**config.mk**
```make
export PLATFORM = asap7
export DESIGN_NAME = stopwatch_ctrl
export DESIGN_NICKNAME = d
export VERILOG_FILES = /design/src/rtl/stopwatch_pkg.sv /design/src/rtl/stopwatch_ctrl_bcd_digit.sv /design/src/rtl/stopwatch_ctrl.sv
export SDC_FILE = /design/constraint.sdc
export NUM_CORES = 1
export LEC_CHECK = 0
export ABC_AREA = 1
export BUFFER_PORTS_ARGS = -buffer_cell BUFx2_ASAP7_75t_R
export CORE_UTILIZATION = 60
export CORNER = TC
export DETAILED_ROUTE_END_ITERATION = 8
export GPL_TIMING_DRIVEN = 0
export PLACE_DENSITY = 0.88
export SYNTH_ARGS = -nofsm -noshare
export SYNTH_HDL_FRONTEND = slang
export SYNTH_SLANG_ARGS = --single-unit
```
**constraint.sdc**
```tcl
# times in ps, capacitances in fF
create_clock -name clk -period 430 [get_ports clk]
set_input_delay 43 -clock clk [delete_from_list [all_inputs] [get_ports clk]]
set_output_delay 43 -clock clk [all_outputs]
set_load 1 [all_outputs]
```
**src/rtl/stopwatch_pkg.sv**
```systemverilog
// Shared definitions for the stopwatch controller: FSM encoding and BCD digit limits.
package stopwatch_pkg;

  typedef enum logic [1:0] {
    CLEAR = 2'd0,
    RUN   = 2'd1,
    LAP   = 2'd2,
    PAUSE = 2'd3
  } state_t;

  localparam int DIGIT_W    = 4;
  localparam int NUM_DIGITS = 5;

  localparam logic [DIGIT_W-1:0] MAX_NINE = 4'd9;
  localparam logic [DIGIT_W-1:0] MAX_FIVE = 4'd5;

  // Digit order: tenths, sec_ones, sec_tens, min_ones, min_tens.
  function automatic logic [DIGIT_W-1:0] digit_max(input int idx);
    return (idx == 2 || idx == 4) ? MAX_FIVE : MAX_NINE;
  endfunction

  function automatic logic is_counting(input state_t s);
    return (s == RUN) || (s == LAP);
  endfunction

endpackage

```
**src/rtl/stopwatch_ctrl_bcd_digit.sv**
```systemverilog
// One BCD digit of the stopwatch count; wraps at MAX and reports carry combinationally.
module bcd_digit
  import stopwatch_pkg::*;
#(
  parameter logic [DIGIT_W-1:0] MAX = MAX_NINE
) (
  input  logic               clk,
  input  logic               reset,
  input  logic               clr,
  input  logic               inc,
  output logic [DIGIT_W-1:0] q,
  output logic               carry
);

  logic [DIGIT_W-1:0] q_reg;

  assign carry = inc && (q_reg == MAX);
  assign q     = q_reg;

  always_ff @(posedge clk or posedge reset) begin
    if (reset) begin
      q_reg <= '0;
    end else if (clr) begin
      q_reg <= '0;
    end else if (inc) begin
      q_reg <= carry ? '0 : q_reg + DIGIT_W'(1);
    end
  end

endmodule

```
**src/rtl/stopwatch_ctrl.sv**
```systemverilog
// Stopwatch controller: start/stop/lap/clear FSM, tick prescaler, 5-digit BCD count
// (mm:ss.t) and a registered display that freezes while a lap is shown.
module stopwatch_ctrl
  import stopwatch_pkg::*;
#(
  parameter int TICK_DIV = 5000000
) (
  input  logic       clk,
  input  logic       reset,
  input  logic       strtstop,
  input  logic       lap_clr,
  output logic [3:0] tenths,
  output logic [3:0] sec_ones,
  output logic [3:0] sec_tens,
  output logic [3:0] min_ones,
  output logic [3:0] min_tens,
  output logic       running,
  output logic       lap_active,
  output logic       rollover
);

  localparam int PRESC_W = (TICK_DIV > 2) ? $clog2(TICK_DIV) : 1;
  localparam logic [PRESC_W-1:0] PRESC_LAST = PRESC_W'(TICK_DIV - 1);

  state_t state_reg, state_next;

  logic               count_en;
  logic               enter_clear;
  logic               disp_hold;
  logic               running_next;
  logic               lap_active_next;
  logic               tick;
  logic [PRESC_W-1:0] presc_reg;
  logic               running_reg;
  logic               lap_active_reg;
  logic               rollover_reg;

  logic [NUM_DIGITS-1:0] digit_inc;
  logic [NUM_DIGITS-1:0] digit_carry;
  logic [DIGIT_W-1:0]    count_q  [NUM_DIGITS];
  logic [DIGIT_W-1:0]    disp_reg [NUM_DIGITS];

  always_ff @(posedge clk or posedge reset) begin
    if (reset) begin
      state_reg <= CLEAR;
    end else begin
      state_reg <= state_next;
    end
  end

  // strtstop is tested first in every state so a simultaneous lap_clr is dropped.
  always_comb begin
    state_next = state_reg;
    case (state_reg)
      CLEAR: if (strtstop) state_next = RUN;
      RUN: begin
        if (strtstop)     state_next = PAUSE;
        else if (lap_clr) state_next = LAP;
      end
      LAP: begin
        if (strtstop)     state_next = PAUSE;
        else if (lap_clr) state_next = RUN;
      end
      PAUSE: begin
        if (strtstop)     state_next = RUN;
        else if (lap_clr) state_next = CLEAR;
      end
      default: state_next = CLEAR;
    endcase
  end

  // The display loads on the edge entering LAP (capture) and on the edge leaving it.
  always_comb begin
    count_en        = is_counting(state_reg);
    enter_clear     = (state_next == CLEAR) && (state_reg != CLEAR);
    disp_hold       = (state_reg == LAP) && (state_next == LAP);
    running_next    = is_counting(state_next);
    lap_active_next = (state_next == LAP);
  end

  assign tick = count_en && (presc_reg == PRESC_LAST);

  always_ff @(posedge clk or posedge reset) begin
    if (reset) begin
      presc_reg <= '0;
    end else if (enter_clear) begin
      presc_reg <= '0;
    end else if (count_en) begin
      presc_reg <= tick ? '0 : presc_reg + PRESC_W'(1);
    end
  end

  assign digit_inc[0] = tick;

  generate
    for (genvar gi = 0; gi < NUM_DIGITS; gi++) begin : g_digit
      bcd_digit #(
        .MAX(digit_max(gi))
      ) u_digit (
        .clk  (clk),
        .reset(reset),
        .clr  (enter_clear),
        .inc  (digit_inc[gi]),
        .q    (count_q[gi]),
        .carry(digit_carry[gi])
      );

      if (gi < NUM_DIGITS - 1) begin : g_chain
        assign digit_inc[gi+1] = digit_carry[gi];
      end

      always_ff @(posedge clk or posedge reset) begin
        if (reset) begin
          disp_reg[gi] <= '0;
        end else if (!disp_hold) begin
          disp_reg[gi] <= count_q[gi];
        end
      end
    end
  endgenerate

  always_ff @(posedge clk or posedge reset) begin
    if (reset) begin
      running_reg    <= 1'b0;
      lap_active_reg <= 1'b0;
      rollover_reg   <= 1'b0;
    end else begin
      running_reg    <= running_next;
      lap_active_reg <= lap_active_next;
      rollover_reg   <= digit_carry[NUM_DIGITS-1];
    end
  end

  assign tenths     = disp_reg[0];
  assign sec_ones   = disp_reg[1];
  assign sec_tens   = disp_reg[2];
  assign min_ones   = disp_reg[3];
  assign min_tens   = disp_reg[4];
  assign running    = running_reg;
  assign lap_active = lap_active_reg;
  assign rollover   = rollover_reg;

endmodule

```
==> impl_metrics.env <==
export IMPL_largest_register_ffs=23
export IMPL_final_util_pct=72.2
export IMPL_worstPathCellList="BUFx6f -> XNOR2x2 -> INVx4 -> NAND2x2 -> NOR2x2 -> NAND3x2 -> NOR3x2 -> AOI21x1 -> NAND2x1 -> NAND2x1"
export IMPL_holdWs_ps=5.98
export IMPL_rrSetupSlack_ps=99
export IMPL_slowest_stage="DFFASRHQNx1"
export IMPL_hold_viol_final=0
export IMPL_io_pins=27
export IMPL_cts_sinks=68
export IMPL_final_cells=602
export IMPL_syn_to_final_growth_pct=15.8
export IMPL_routabilityCongestion=0.576
export IMPL_ys_top_cells_by_area="DFFASRHQNx1 (45%), NOR2x1 (8.4%), NAND2x1 (6.0%)"
export IMPL_r2r_start="state_reg[0]"
export IMPL_placementRows=35
export IMPL_cts_repair_resized=0
export IMPL_tns_ps=0
export IMPL_regToRegEndpoint="g_digit[4].u_digit.q[1]"
export IMPL_synth_main_ff_cell="DFFASRHQNx1"
export IMPL_die_height_um=11.8
export IMPL_r2r_cells=10
export IMPL_die_w_um=11.8
export IMPL_path_clk_slew_ps=36
export IMPL_relSlewSlack_pct=71.2
export IMPL_yosys_area_top_type="DFFASRHQNx1"
export IMPL_critical_path_max_fanout=7
export IMPL_dp_hpwl_um=733
export IMPL_clock_latency_ps=66
export IMPL_grt_ovfl_total=0
export IMPL_yosys_warnings=1
export IMPL_async_flop_share_pct=100
export IMPL_avgSynthCellArea_um2=0.136
export IMPL_n_antenna_cell=0
export IMPL_port_buffers=26
export IMPL_tightest_slew_ps=92.2
export IMPL_start_kind="register"
export IMPL_netlist_area_um2=57.3
export IMPL_required_ps=476
export IMPL_dr_pass1_iters=3
export IMPL_drc=0
export IMPL_outcome="complete, no violations"
export IMPL_route_vias_total=3875
export IMPL_cts_tree="done"
export IMPL_fmax_mhz=3020
export IMPL_p_leak_nw=47.3
export IMPL_end_kind="register"
export IMPL_viasPerCell=6.44
export IMPL_max_stage_delay_ps=66
export IMPL_ys_types=32
export IMPL_fin_skew_ps=6.68
export IMPL_placedCellCount=585
export IMPL_first_global_vias=3682
export IMPL_rsz0062_at_grt="no"
export IMPL_drt_initial_drc_count=75
export IMPL_cts_max_level=3
export IMPL_nFillCells=478
export IMPL_grt_start_max_net_pins=30
export IMPL_cts_root_buf="BUFx2"
export IMPL_setup_viol=0
export IMPL_crit_top_cell="NAND2x1"
export IMPL_p_per_area_nw_per_um2=5200
export IMPL_final_nets=531
export IMPL_synth_common_cells="INVx1 (77), DFFASRHQNx1 (68), NOR2x1 (55)"
export IMPL_cts_made_buffers=9
export IMPL_finalCriticalPeriod_ps=331
export IMPL_crit_arrival_ps=378
export IMPL_hold_path_class="in -> async"
export IMPL_ant_nets=0
export IMPL_place_ws_ps=107
export IMPL_drv_slew=0
export IMPL_fp_dieArea_um2=139
export IMPL_core_um2=91.9
export IMPL_synth_top_cell_area_share_pct=45.0
export IMPL_grt_util_all_layers_pct=9.08
export IMPL_cts_buffer_depth=2
export IMPL_syn_inst=420
export IMPL_drt_total_wl_um=969
export IMPL_grt_pass1_wl_um=1630
export IMPL_path_class="reg -> reg"
export IMPL_ir_drop_v=0.00288
export IMPL_synth_most_common_cell="INVx1"
export IMPL_period_share_pct=77.0
export IMPL_ys_ff_latch=68
export IMPL_wl_per_cell_um=1.61
export IMPL_drive_above_1_share_pct=17.5
export IMPL_cap_violations=0
export IMPL_start_util_pct=62.3
export IMPL_setup_slack_ps=98.8
export IMPL_ys_seq_area_share_pct=45.0
[cell type report]
class	instances	area, um2	area share (%)
Timing Repair Buffer	29	2.55	3.85
Tap cell	70	2.04	3.08
Inverter	78	3.47	5.23
Buffer	11	0.889	1.34
Tie cell	68	2.97	4.49
Multi-Input combinational cell	262	27.1	40.9
Clock inverter	4	0.365	0.550
Clock buffer	12	1.14	1.72
Sequential cell	68	25.8	38.9
[where the power goes]
group | switching, mW | internal [mW] | leakage, nW
combinational | 0.0519 | 0.0330 | 35.7
clock | 0.0711 | 0.0476 | 1.73
sequential | 0.0123 | 0.129 | 9.80
total | 0.135 | 0.210 | 47.3
[how the worst max path moves through the flow]
stage                     slack, ps         start                       to  cells past startpoint
after CTS                       101  state_reg[0]  g_digit[4].u_digit.q[1]                     10
after global routing             85  state_reg[0]  g_digit[4].u_digit.q[1]                     10
final                            99  state_reg[0]  g_digit[4].u_digit.q[1]                     10
after global placement          109  state_reg[0]  g_digit[4].u_digit.q[2]                     10
after detailed placement        107  state_reg[0]            presc_reg[18]                      9
after floorplan                 130  state_reg[0]  g_digit[4].u_digit.q[1]                     10
[worst max-delay path: cells and delay by family, from the launching register on]
family          cells  cell delay [ps]
simple gates        6              127
xor+xnor            1               43
flops               1               66
compound gates      1               29
buf+inv             2               43
[per-layer routing]
layer,global-route usage [%],up-vias,routed length (um)
M5,2.87,0,28
M6,0,0,0
M1,-,1483,-
M7,0,-,0
M3,20.4,196,537
M4,2.16,27,81
M2,18.7,2169,321
[logic make-up after synthesis]
| group | Yosys count | synth area share, % |
|---|---|---|
| buffers and inverters | 89 | 7.59 |
| and+or+nand+nor | 172 | 29.7 |
| other | 1 | 0.0764 |
| DFF | 68 | 45.0 |
| xor gates and xnor gates | 12 | 3.36 |
| AOI/OAI and AO/OA | 78 | 14.3 |
[layout by cell type, fill, tap and decap left out, types with 7 or more instances in the layout]
master / synthesis / routed
DFFASRHQNx1: 68 / 68
NAND3x1: 11 / 11
XOR2x2: 7 / 7
TIEHIx1: 1 / 68
NOR2x1: 55 / 55
INVx1: 77 / 76
AO21x1: 35 / 35
BUFx2: 9 / 46
AND2x2: 9 / 9
AND3x1: 28 / 28
OR3x1: 8 / 8
OAI21x1: 14 / 14
NAND2x1: 39 / 39
AOI21x1: 13 / 13
[metrics by stage]
| stage | total power [mW] | cell area, um2 |
|---|---|---|
| 2_1_floorplan | 0.215 | 60.2 |
| 3_3_place_gp | 0.226 | 64.1 |
| 3_5_place_dp | 0.230 | 64.7 |
| 4_1_cts | 0.345 | 66.3 |
| 5_1_grt | 0.357 | 66.3 |
| 6_report | 0.345 | 66.3 |
[repair_timing]
action                     in CTS  in global routing
hold buffers                    1                  0
setup endpoints to repair       0                  0
setup buffers                   0                  0
hold endpoints to repair       16                  0
(Power assumes the default switching activity.)
